File: config.mk
export PLATFORM = asap7
export DESIGN_NAME = ifetch_unit
export DESIGN_NICKNAME = d
export VERILOG_FILES = /design/src/rtl/ifetch_unit.sv
export SDC_FILE = /design/constraint.sdc
export NUM_CORES = 1
export LEC_CHECK = 0
export ABC_AREA = 1
export BUFFER_PORTS_ARGS = -buffer_cell BUFx2_ASAP7_75t_R
export CAP_MARGIN = 15
export CORE_MARGIN = 1
export CORE_UTILIZATION = 25
export CORNER = TC
export DETAILED_ROUTE_END_ITERATION = 10
export PLACE_DENSITY = 0.58
export SYNTH_ARGS = -nofsm -noshare
export SYNTH_HDL_FRONTEND = slang
export SYNTH_SLANG_ARGS = --single-unit
File: constraint.sdc
# times in ps, capacitances in fF
create_clock -name Clk -period 490 [get_ports Clk]
set_input_delay 98 -clock Clk [delete_from_list [all_inputs] [get_ports Clk]]
set_output_delay 98 -clock Clk [all_outputs]
set_load 1 [all_outputs]
File: src/rtl/ifetch_unit.sv
`default_nettype none
// ============================================================================
// Module      : ifetch_unit
// Description : Single-outstanding instruction fetch controller. It issues one
//               instruction-memory request per fetch, then holds the returned
//               word for decode and steers the external pc register through
//               sequential increments and branch/jump redirects.
// Revision    : 1.0 - initial release
// ============================================================================
module ifetch_unit #(
    parameter logic [31:0] PC_STEP = 32'd4
) (
    input  logic        Clk,
    input  logic        Reset_n,
    input  logic [31:0] PC_Dout,
    output logic [31:0] PC_Data,
    output logic        PC_LdEn,
    input  logic        Redirect,
    input  logic [31:0] RedirTarget,
    output logic        IMemReq,
    output logic [31:0] IMemAddr,
    input  logic        IMemAck,
    input  logic [31:0] IMemRdata,
    output logic [31:0] Instr,
    output logic [31:0] InstrPC,
    output logic        InstrValid,
    input  logic        DecodeReady
);

    typedef enum logic [1:0] {
        IDLE = 2'd0,
        WAIT = 2'd1,
        HOLD = 2'd2
    } state_t;

    state_t      r_state;
    state_t      w_next_state;
    logic        r_flush_pend;
    logic        w_flush_pend_nxt;
    logic [31:0] r_saved_target;
    logic [31:0] w_saved_target_nxt;
    logic [31:0] r_instr;
    logic [31:0] r_instr_pc;
    logic        w_capture;
    logic [31:0] w_pc_inc;

    // Sequential next PC; 32-bit addition wraps naturally at the top of memory.
    assign w_pc_inc = PC_Dout + PC_STEP;

    // Request and valid are pure state decodes so that an asynchronous reset
    // drops them in the same instant the state register clears.
    assign IMemReq    = (r_state == WAIT);
    assign IMemAddr   = PC_Dout;
    assign InstrValid = (r_state == HOLD);
    assign Instr      = r_instr;
    assign InstrPC    = r_instr_pc;

    // State, pending-flush flag and saved redirect target.
    always_ff @(posedge Clk or negedge Reset_n) begin
        if (!Reset_n) begin
            r_state        <= IDLE;
            r_flush_pend   <= 1'b0;
            r_saved_target <= 32'd0;
        end else begin
            r_state        <= w_next_state;
            r_flush_pend   <= w_flush_pend_nxt;
            r_saved_target <= w_saved_target_nxt;
        end
    end

    // Capture the returned instruction and its address on a clean completion.
    always_ff @(posedge Clk or negedge Reset_n) begin
        if (!Reset_n) begin
            r_instr    <= 32'd0;
            r_instr_pc <= 32'd0;
        end else if (w_capture) begin
            r_instr    <= IMemRdata;
            r_instr_pc <= PC_Dout;
        end
    end

    // Next-state, pc-register steering and flush bookkeeping.
    always_comb begin
        w_next_state       = r_state;
        w_flush_pend_nxt   = r_flush_pend;
        w_saved_target_nxt = r_saved_target;
        w_capture          = 1'b0;
        PC_LdEn            = 1'b0;
        PC_Data            = w_pc_inc;

        case (r_state)
            IDLE: begin
                if (Redirect) begin
                    // Load the new PC first; the fetch starts one cycle later
                    // so the address it uses is already the redirect target.
                    PC_LdEn      = 1'b1;
                    PC_Data      = RedirTarget;
                    w_next_state = IDLE;
                end else begin
                    w_next_state = WAIT;
                end
            end

            WAIT: begin
                if (IMemAck) begin
                    if (r_flush_pend || Redirect) begin
                        // Fetched word belongs to the wrong path: drop it.
                        PC_LdEn          = 1'b1;
                        PC_Data          = Redirect ? RedirTarget : r_saved_target;
                        w_flush_pend_nxt = 1'b0;
                        w_next_state     = IDLE;
                    end else begin
                        PC_LdEn      = 1'b1;
                        PC_Data      = w_pc_inc;
                        w_capture    = 1'b1;
                        w_next_state = HOLD;
                    end
                end else if (Redirect) begin
                    // The bus transaction cannot be aborted; remember where
                    // to go once it completes. A newer redirect wins.
                    w_flush_pend_nxt   = 1'b1;
                    w_saved_target_nxt = RedirTarget;
                end
            end

            HOLD: begin
                if (Redirect) begin
                    // Squash the held instruction even if decode is ready.
                    PC_LdEn      = 1'b1;
                    PC_Data      = RedirTarget;
                    w_next_state = IDLE;
                end else if (DecodeReady) begin
                    w_next_state = IDLE;
                end
            end

            default: begin
                w_next_state = IDLE;
            end
        endcase
    end

endmodule
`default_nettype wire
; Word level (Yosys, flattened, before mapping)
; Index checks and enable logic that the tools add are counted.
[classes]
addsub = 1
bitwise_logic = 1
multipliers = 0
n_shift = 0
reduce_logical = 7
div = 0
magnitude_cmp = 0
muxes = 20
n_eq_ne = 5
[ops]
columns = operator, n
row1 = two-way mux 32 bit, 4
row2 = one-hot mux 32 bit (2 select lines), 1
row3 = adder 32 x 3 -> 32 bit (second input constant), 1
row4 = two-way mux 1 bit, 9
row5 = two-way mux 2 bit, 4
row6 = one-hot mux 2 bit (3 select lines), 1
row7 = != test 2 x 1 -> 1 bit (second input constant), 2
row8 = AND reduction 2 bit, 2
row9 = != test 3 x 2 -> 1 bit (second input constant), 1
row10 = AND reduction 3 bit, 1
row11 = equality test 2 x 1 -> 1 bit (second input constant), 1
row12 = equality test 2 bit (second input constant), 1
row13 = logical NOT 2 bit, 1
row14 = one-hot mux 1 bit (2 select lines), 1
row15 = nonzero test 2 bit, 1
row16 = OR reduction 2 bit, 1
row17 = logical OR 1 bit, 1
row18 = inverter 1 bit, 1
[totals]
in_bits = 101
out_inout_bits = 131
memories = 0
latchBits = 0
rom_bits = 0
ramBits = 0
regBits = 99
wordCells = 39

; Logic depth before layout (Yosys ltp)
; Gate-level depths: netlist of the first run.
[logic_depth]
depth_word = 4
mapped_depth = 10
mapped_depth_nobuf = 9

; Worst setup path after synthesis of the first run
; OpenSTA, ideal clock, no wires.
[synth_path]
path_type = input to output
from = input PC_Dout[4]
to = output PC_Data[21]
t_arrival_ps = 265.0
stages = 7
path_buffers = 0
setup_slack_ps = 127.0
required_time_ps = 392.0
cell_sequence = NAND2x1 -> NOR2x2 -> NAND2x2 -> NOR2x2 -> NAND2x1 -> XNOR2x2 -> AO21x2
[synth_via]
elab_chain_cells = 4
word_cells_on_any_way = 5
classes_between = 1 x add/sub / 4 x mux
[synth_lines]
columns = item, line_no
row1 = start: declaration, 15  ; input logic [31:0] PC_Dout,
row2 = adder 32 x 3 -> 32 bit *, 48  ; assign w_pc_inc = PC_Dout + PC_STEP;
row3 = two-way mux 32 bit, 106  ; if (r_flush_pend || Redirect) begin
row4 = two-way mux 32 bit, 105  ; if (IMemAck) begin
row5 = one-hot mux 32 bit (2 select lines) *, 91  ; case (r_state)
row6 = end: declaration, 16  ; output logic [31:0] PC_Data,
; Mark *: on every way between the ends. The rest lies on a longest branch, timed or not.

; Final worst setup path of the first run
[layout_path]
from = register r_state[1]
to = output PC_Data[31]
[layout_via]
elab_chain_cells = 3
word_cells_on_any_way = 5
classes_between = 2 x eq/ne / 1 x mux / 2 x reduce/logical
[layout_lines]
columns = item, line_no
row1 = start: declaration, 36  ; state_t r_state;
row2 = start signal: assignment, 65  ; r_state <= w_next_state;
row3 = equality test 2 bit / logical NOT 2 bit (equally long branches), 91
row4 = OR reduction 2 bit (no source line), -
row5 = one-hot mux 32 bit (2 select lines) *, 91
; Marked as above.

==> metrics.md, run 1 <==
| Metric | Value |
|---|---|
| Status | `finished clean` |
| CP top delay family | `buffers and inverters` |
| Part of the power in registers | `0.392` |
| Total power | `1200 µW` |
| Max-cap viol count | `0` |
| # IOs | `232` |
| Slew Viols, Final | `0` |
| Setup TNS | `0 ps` |
| Grt total ovfl | `0` |
| Pre-CTS WS | `41.3 ps` |
| Post-synthesis sequential area ratio | `0.380` |
| TritonCTS clock tree | `built` |
| Worst-skew pair later-pin latency | `72 ps` |
| Synth Flop Type | `DFFASRHQNx1` |
| Die W | `21.9 µm` |
| Yosys top cell by area | `DFFASRHQNx1` |
| CTS Sinks | `99` |
| Num rows | `73` |
| Final layout net count | `1214` |
| Pre-antenna DRT Iters | `4` |
| Vias in the first global route | `7351` |
| CTS root buffer | `BUFx4` |
| Worst Path Required | `392 ps` |
| Routed vias/inst | `6.22` |
| Share of cells above drive strength 1 | `0.303` |
| Worst-path maximum fanout | `19` |
| Slowest stage delay, CP | `71 ps` |
| Tcrit/Tclk final | `0.961` |
| CP arrival | `373 ps` |
| First-pass GRT wire length | `4120 µm` |
| Switching Fraction | `0.379` |
| Max Fclk | `2120 MHz` |
| Design Area, Final | `123 µm²` |
| Final core occ | `0.314` |
| DR WL M3 | `1300 µm` |
| Crit. End Element | `output pin` |
| Vert. Die Dim | `21.9 µm` |
| CTS H-tree depth | `3` |
| Clock group share of total power | `0.115` |
| Hold crit path type | `input port to asynchronous set/reset pin` |
| Area of the die | `478 µm²` |
| WP buf/inv | `4` |
| Syn. warnings | `1` |
| Clk slew on worst S/H paths | `31 ps` |
| Power share of the combinational group | `0.493` |
| Area grow syn2layout | `24.3%` |
| Synth Cell Area | `98.7 µm²` |
| GPL Wtd Cong | `0.553` |
| Iteration-0 DRC Markers | `151` |
| Final setup margin | `19.0 ps` |
| Crit start category | `flip-flop` |
| Synth cell types | `36` |
| Net Switching | `454 µW` |
| Crit path kind | `flip-flop to output pin` |
| Synth top cells by count | `NOR2x1 (155), AO21x1 (150), INVx1 (136)` |
| Antenna diode instance count | `0` |
| CTS max path bufs | `2` |
| Starting density of the core | `0.253` |
| Crit-path cells | `INVx2, NOR2x2, NAND2x2, NOR2x1, INVx1, BUFx6f, OA21x2, OAI21x1, OAI21x1, BUFx2` |
| I/O Buffers | `231` |
| TritonCTS Buffers | `9` |
| Slew @ Worst Pin | `130 ps` |
| Int Pwr | `745 µW` |
| DRC viols | `0` |
| Endpoints failing setup | `0` |
| M4 wire length | `252 µm` |
| Synth Instances | `817` |
| # hold bufs at CTS | `0` |
| LEAKAGE | `0.0787 µW` |
| Crit-path slowest cell | `DFFASRHQNx1` |
| PD cells | `9780 mW/mm²` |
| Post-placement cell area | `121 µm²` |
| Endpoints failing hold | `0` |
| Slew headroom | `0.593` |
| Syn_area_per_cell | `0.121 µm²` |
| Post-Route Skew | `4.63 ps` |
| Synth Register Bits | `99` |
| Most common cell in the netlist | `NOR2x1` |
| Peak supply drop | `2.03 mV` |
| Post-Route WL | `2790 µm` |
| Via count | `7850` |
| ANT nets after route | `0` |
| Tot GR Track Use | `0.0703` |
| DP HPWL | `2190 µm` |
| Largest net degree at the start of global routing | `56` |
| DRT M2 WL | `1080 µm` |
| Final worst path period need | `471 ps` |
| Yosys top cell area share | `0.380` |
| CORE AREA | `391 µm²` |
| Crit path top cell by count | `OAI21x1` |
| Main area contributors after synthesis | `DFFASRHQNx1 (38%), NOR2x1 (14%), AO21x1 (13%)` |
| Asr flop ratio synth | `1.00` |
| RSZ-0062 raised after global routing | `no` |
| Routed len/inst | `2.21 µm` |
## logic make-up (layout without fill, tap and decap cells)
group	after synthesis	in the layout	share of synthesized area
simple gates	278	278	0.260
compound gates	218	218	0.221
buf+inv	210	412	0.120
flops	99	99	0.380
xor+xnor	11	11	0.0180
other cells	1	99	0.000443
## repair_timing
item / CTS / global route
endpoints found under the setup margin: 24 / 2
pin swaps: 0 / 1
resized for setup: 1 / 0
setup buffers: 2 / 4
## stage by stage
| step | hold slack [ps] | cells |
|---|---|---|
| 6_report | 20.4 | 1263 |
| 3_5_place_dp | 69.0 | 1242 |
| 4_1_cts | 16.8 | 1259 |
| 2_1_floorplan | 66.3 | 915 |
| 5_1_grt | 14.8 | 1263 |
| 3_3_place_gp | 68.6 | 1242 |
## area by class of cell
class | count | area (µm²)
flip-flops and latches | 99 | 37.5
well taps | 146 | 4.26
inverters | 140 | 6.25
fillers | 1954 | 268
clock buffers | 10 | 1.12
repair buffers | 257 | 19.4
clock inverters | 5 | 0.452
tie cells | 99 | 4.33
multi-input cells | 507 | 49.3
## worst paths after layout
path	cells past startpoint	end	start	slack [ps]
min reg2reg	2	r_saved_target[24]	r_saved_target[24]	69
min	1	r_saved_target[28]	Reset_n	20
max in group asynchronous	2	Instr[9]	Reset_n	372
max reg2reg	7	r_saved_target[14]	r_state[0]	180
max	10	PC_Data[31]	r_state[1]	19
min in group Clk	2	Instr[25]	IMemRdata[25]	39
## state kept, by name, summed over array words and instances, names as in the netlist
register and cells:
InstrPC 32, Instr 32, r_saved_target 32, r_state 2, r_flush_pend 1
## routing by layer
metal	global-route usage	share of wire
M6	0	0
M3	0.136	0.47
M7	0	0
M4	0.0279	0.090
M2	0.151	0.39
M5	0.0308	0.056
## power by group through the flow
| stage | registers, µW | clock network, µW | logic [µW] |
|---|---|---|---|
| floorplan | 473 | 0 | 411 |
| global placement | 480 | 0 | 585 |
| detailed placement | 481 | 0 | 588 |
| CTS | 471 | 143 | 595 |
| global route | 478 | 151 | 628 |
| finish | 470 | 138 | 591 |
## cells in the final DEF, fill, tap and decap left out, types with 2 or more instances in the layout
cell type / Yosys / final
OAI22x1: 13 / 13
BUFx2: 52 / 230
INVx2: 1 / 2
INVx4: 1 / 2
AO22x1: 5 / 5
NOR2x2: 4 / 4
INVx1: 136 / 135
OA21x2: 6 / 6
AND2x2: 23 / 23
BUFx6f: 1 / 5
BUFx3: 10 / 22
BUFx4: 1 / 9
AO21x1: 150 / 150
AO221x1: 5 / 5
DFFASRHQNx1: 99 / 99
AND4x1: 3 / 3
NAND2x2: 9 / 9
NAND2x1: 61 / 61
INVx3: 2 / 4
NOR2x1: 155 / 155
AOI22x1: 2 / 2
TIEHIx1: 1 / 99
OA22x2: 6 / 6
NAND3x1: 8 / 8
OAI21x1: 21 / 21
OR3x1: 2 / 2
XOR2x2: 9 / 9
AOI21x1: 7 / 7
AND3x1: 12 / 12
## worst register-to-register path: cells and delay by family (launching register included)
| kind | cells | stage delay, ps |
|---|---|---|
| AND/OR/NAND/NOR | 2 | 75 |
| flip-flops | 1 | 76 |
| AO/OA/AOI/OAI | 1 | 19 |
| buffers and inverters | 4 | 124 |
No activity file was read; power rests on OpenSTA's default activity.
==> run 2, diff against run 1 <==
==> constraint.sdc (replaced) <==
# times in ps, capacitances in fF
create_clock -name Clk -period 490 [get_ports Clk]
set_input_delay 49 -clock Clk [delete_from_list [all_inputs] [get_ports Clk]]
set_output_delay 49 -clock Clk [all_outputs]
set_load 1 [all_outputs]
==> run 2 against run 1 <==
Register-to-register slack got worse by 45 ps. Clock skew barely moved. Critical path type unchanged. Via count rose by 2.3%. Clock power barely moved. Largest power group unchanged. Maximum frequency rose by 1.4%. Worst setup slack improved by 6.6 ps. Die area did not move. Hold slack got worse by 13 ps. Count of clock-buffer cells in the layout rose by 4.
==> metrics.md, run 2 (synthesis gave the netlist of run 1 again) <==
| Metric | Value |
|---|---|
| Slew headroom | `0.345 (-0.247)` |
| CTS max path bufs | `2 (unchanged)` |
| Final worst path period need | `464 ps (-6.64 ps)` |
| First-pass GRT wire length | `4150 µm (+0.85%)` |
| Worst-path maximum fanout | `22 (+3)` |
| Tcrit/Tclk final | `0.948 (-0.0136)` |
| Post-Route Skew | `4.64 ps (+0.0125 ps)` |
| DRC viols | `0 (unchanged)` |
| GPL Wtd Cong | `0.561 (+1.5%)` |
| Share of cells above drive strength 1 | `0.327 (+0.0241)` |
| Area of the die | `478 µm² (unchanged)` |
| ANT nets after route | `0 (unchanged)` |
| PD cells | `9590 mW/mm² (-2.0%)` |
| TritonCTS Buffers | `9 (unchanged)` |
| DP HPWL | `2140 µm (-2.6%)` |
| TritonCTS clock tree | `built` |
| Final layout net count | `1254 (+3.3%)` |
| Slowest stage delay, CP | `87 ps (+16 ps)` |
| Vias in the first global route | `7643 (+4.0%)` |
| Largest net degree at the start of global routing | `70 (+25%)` |
| Crit. End Element | `output pin` |
| Endpoints failing hold | `0 (unchanged)` |
| Tot GR Track Use | `0.0702 (-0.000182)` |
| Area grow syn2layout | `27.0%` |
| Peak supply drop | `2.01 mV (-0.76%)` |
| Crit-path cells | `INVx2, NOR2x2, NAND2x2, NAND2x2, NAND2x2, INVx2, AO21x1, OAI21x1, BUFx2` |
| CTS Sinks | `99 (unchanged)` |
| Slew Viols, Final | `0 (unchanged)` |
| DRT M2 WL | `1080 µm (about the same)` |
| CORE AREA | `391 µm² (unchanged)` |
| Pre-antenna DRT Iters | `4 (unchanged)` |
| Crit path top cell by count | `NAND2x2` |
| CP arrival | `415 ps (+42 ps)` |
| Setup TNS | `0 ps (unchanged)` |
| Antenna diode instance count | `0 (unchanged)` |
| Clk slew on worst S/H paths | `30 ps (about the same)` |
| Endpoints failing setup | `0 (unchanged)` |
| Max-cap viol count | `0 (unchanged)` |
| Crit path kind | `flip-flop to output pin` |
| Starting density of the core | `0.253 (unchanged)` |
| I/O Buffers | `231 (unchanged)` |
| Routed len/inst | `2.13 µm (-3.6%)` |
| CTS H-tree depth | `3 (unchanged)` |
| Grt total ovfl | `0 (unchanged)` |
| Num rows | `73 (unchanged)` |
| Hold Startpoint | `PC_Dout[16]` |
| RR Startpoint | `r_state[1]` |
| RSZ-0062 raised after global routing | `no` |
| Max Fclk | `2150 MHz (+1.4%)` |
| Vert. Die Dim | `21.9 µm (unchanged)` |
| Post-Route WL | `2780 µm (-0.54%)` |
| Most common cell after layout, fill and taps aside | `BUFx2` |
| Worst Path Required | `441 ps (+49 ps)` |
| Worst-skew pair later-pin latency | `70 ps (-2 ps)` |
| # IOs | `232 (unchanged)` |
| Via count | `8027 (+2.3%)` |
| CTS root buffer | `BUFx4` |
| LEAKAGE | `0.0802 µW (+1.9%)` |
| Iteration-0 DRC Markers | `150 (-0.66%)` |
| Final core occ | `0.321 (+0.00694)` |
| Hold crit path type | `input port to flip-flop` |
| DR WL M3 | `1310 µm (+0.62%)` |
| M4 wire length | `231 µm (-8.3%)` |
| Commonest cells after routing, fill and taps aside | `BUFx2 (286), NOR2x1 (155), AO21x1 (150)` |
| CP Launch Point | `r_state[1]` |
| Slew @ Worst Pin | `209 ps (+79.2 ps)` |
| Crit start category | `flip-flop` |
| Die W | `21.9 µm (unchanged)` |
| Crit-path slowest cell | `DFFASRHQNx1` |
| Routed vias/inst | `6.16 (-0.88%)` |
| Status | `finished clean` |
-- run 2: through the flow --
step | total power, µW | instance area (µm²) | cells | worst slack, ps | hold slack (ps)
detailed placement | 1060 | 120 | 1232 | 71.7 | 68.7
finish | 1200 | 125 | 1303 | 25.7 | 7.61
CTS | 1210 | 125 | 1292 | 6.19 | 0.0384
global route | 1260 | 125 | 1303 | 5.35 | 0.0843
global placement | 1060 | 120 | 1232 | 79.7 | 68.8
floorplan | 883 | 103 | 915 | 193 | 27.8
-- run 2: worst paths after layout --
kind	end	slack [ps]	cells past startpoint
worst max-delay path	PC_Data[19]	26	9
min in group asynchronous	r_saved_target[28]	17	3
worst max register to register	Instr[19]	135	7
worst min-delay path	InstrPC[16]	8	2
worst min register to register	r_saved_target[24]	68	2
max in group asynchronous	Instr[10]	355	4
-- run 2: worst max-delay path, delay by kind of cell (launching register included) --
kind	cells	cell delay, ps
AND/OR/NAND/NOR	4	122
flip-flops	1	87
buffers and inverters	3	79
AO/OA/AOI/OAI	2	45
-- run 2: metal layers --
layer,vias to the layer above,track usage,share of wire
M6,0,0,0
M4,155,0.0295,0.083
M2,4339,0.147,0.39
M3,435,0.138,0.47
M1,3098,-,-
M7,-,0,0
M5,0,0.0311,0.056
-- run 2: cell type report --
type / count / area (µm²)
fill: 1911 / 265
multi-input combinational: 507 / 49.3
sequential: 99 / 37.5
timing repair buffer: 297 / 22.0
inverter: 140 / 6.25
tie: 99 / 4.33
tap: 146 / 4.26
clock buffer: 14 / 1.62
clock inverter: 1 / 0.0729
-- run 2: timing repair --
item / in CTS / in global routing
gates resized for setup: 0 / 1
setup buffers: 2 / 0
hold endpoints to repair: 78 / 16
pin swaps: 0 / 0
hold buffers: 43 / 11
setup endpoints to repair: 4 / 4
-- run 2: power by group --
| group | internal [µW] | switching, µW |
|---|---|---|
| combinational | 300 | 289 |
| clock | 60.2 | 80.7 |
| sequential | 396 | 75.7 |
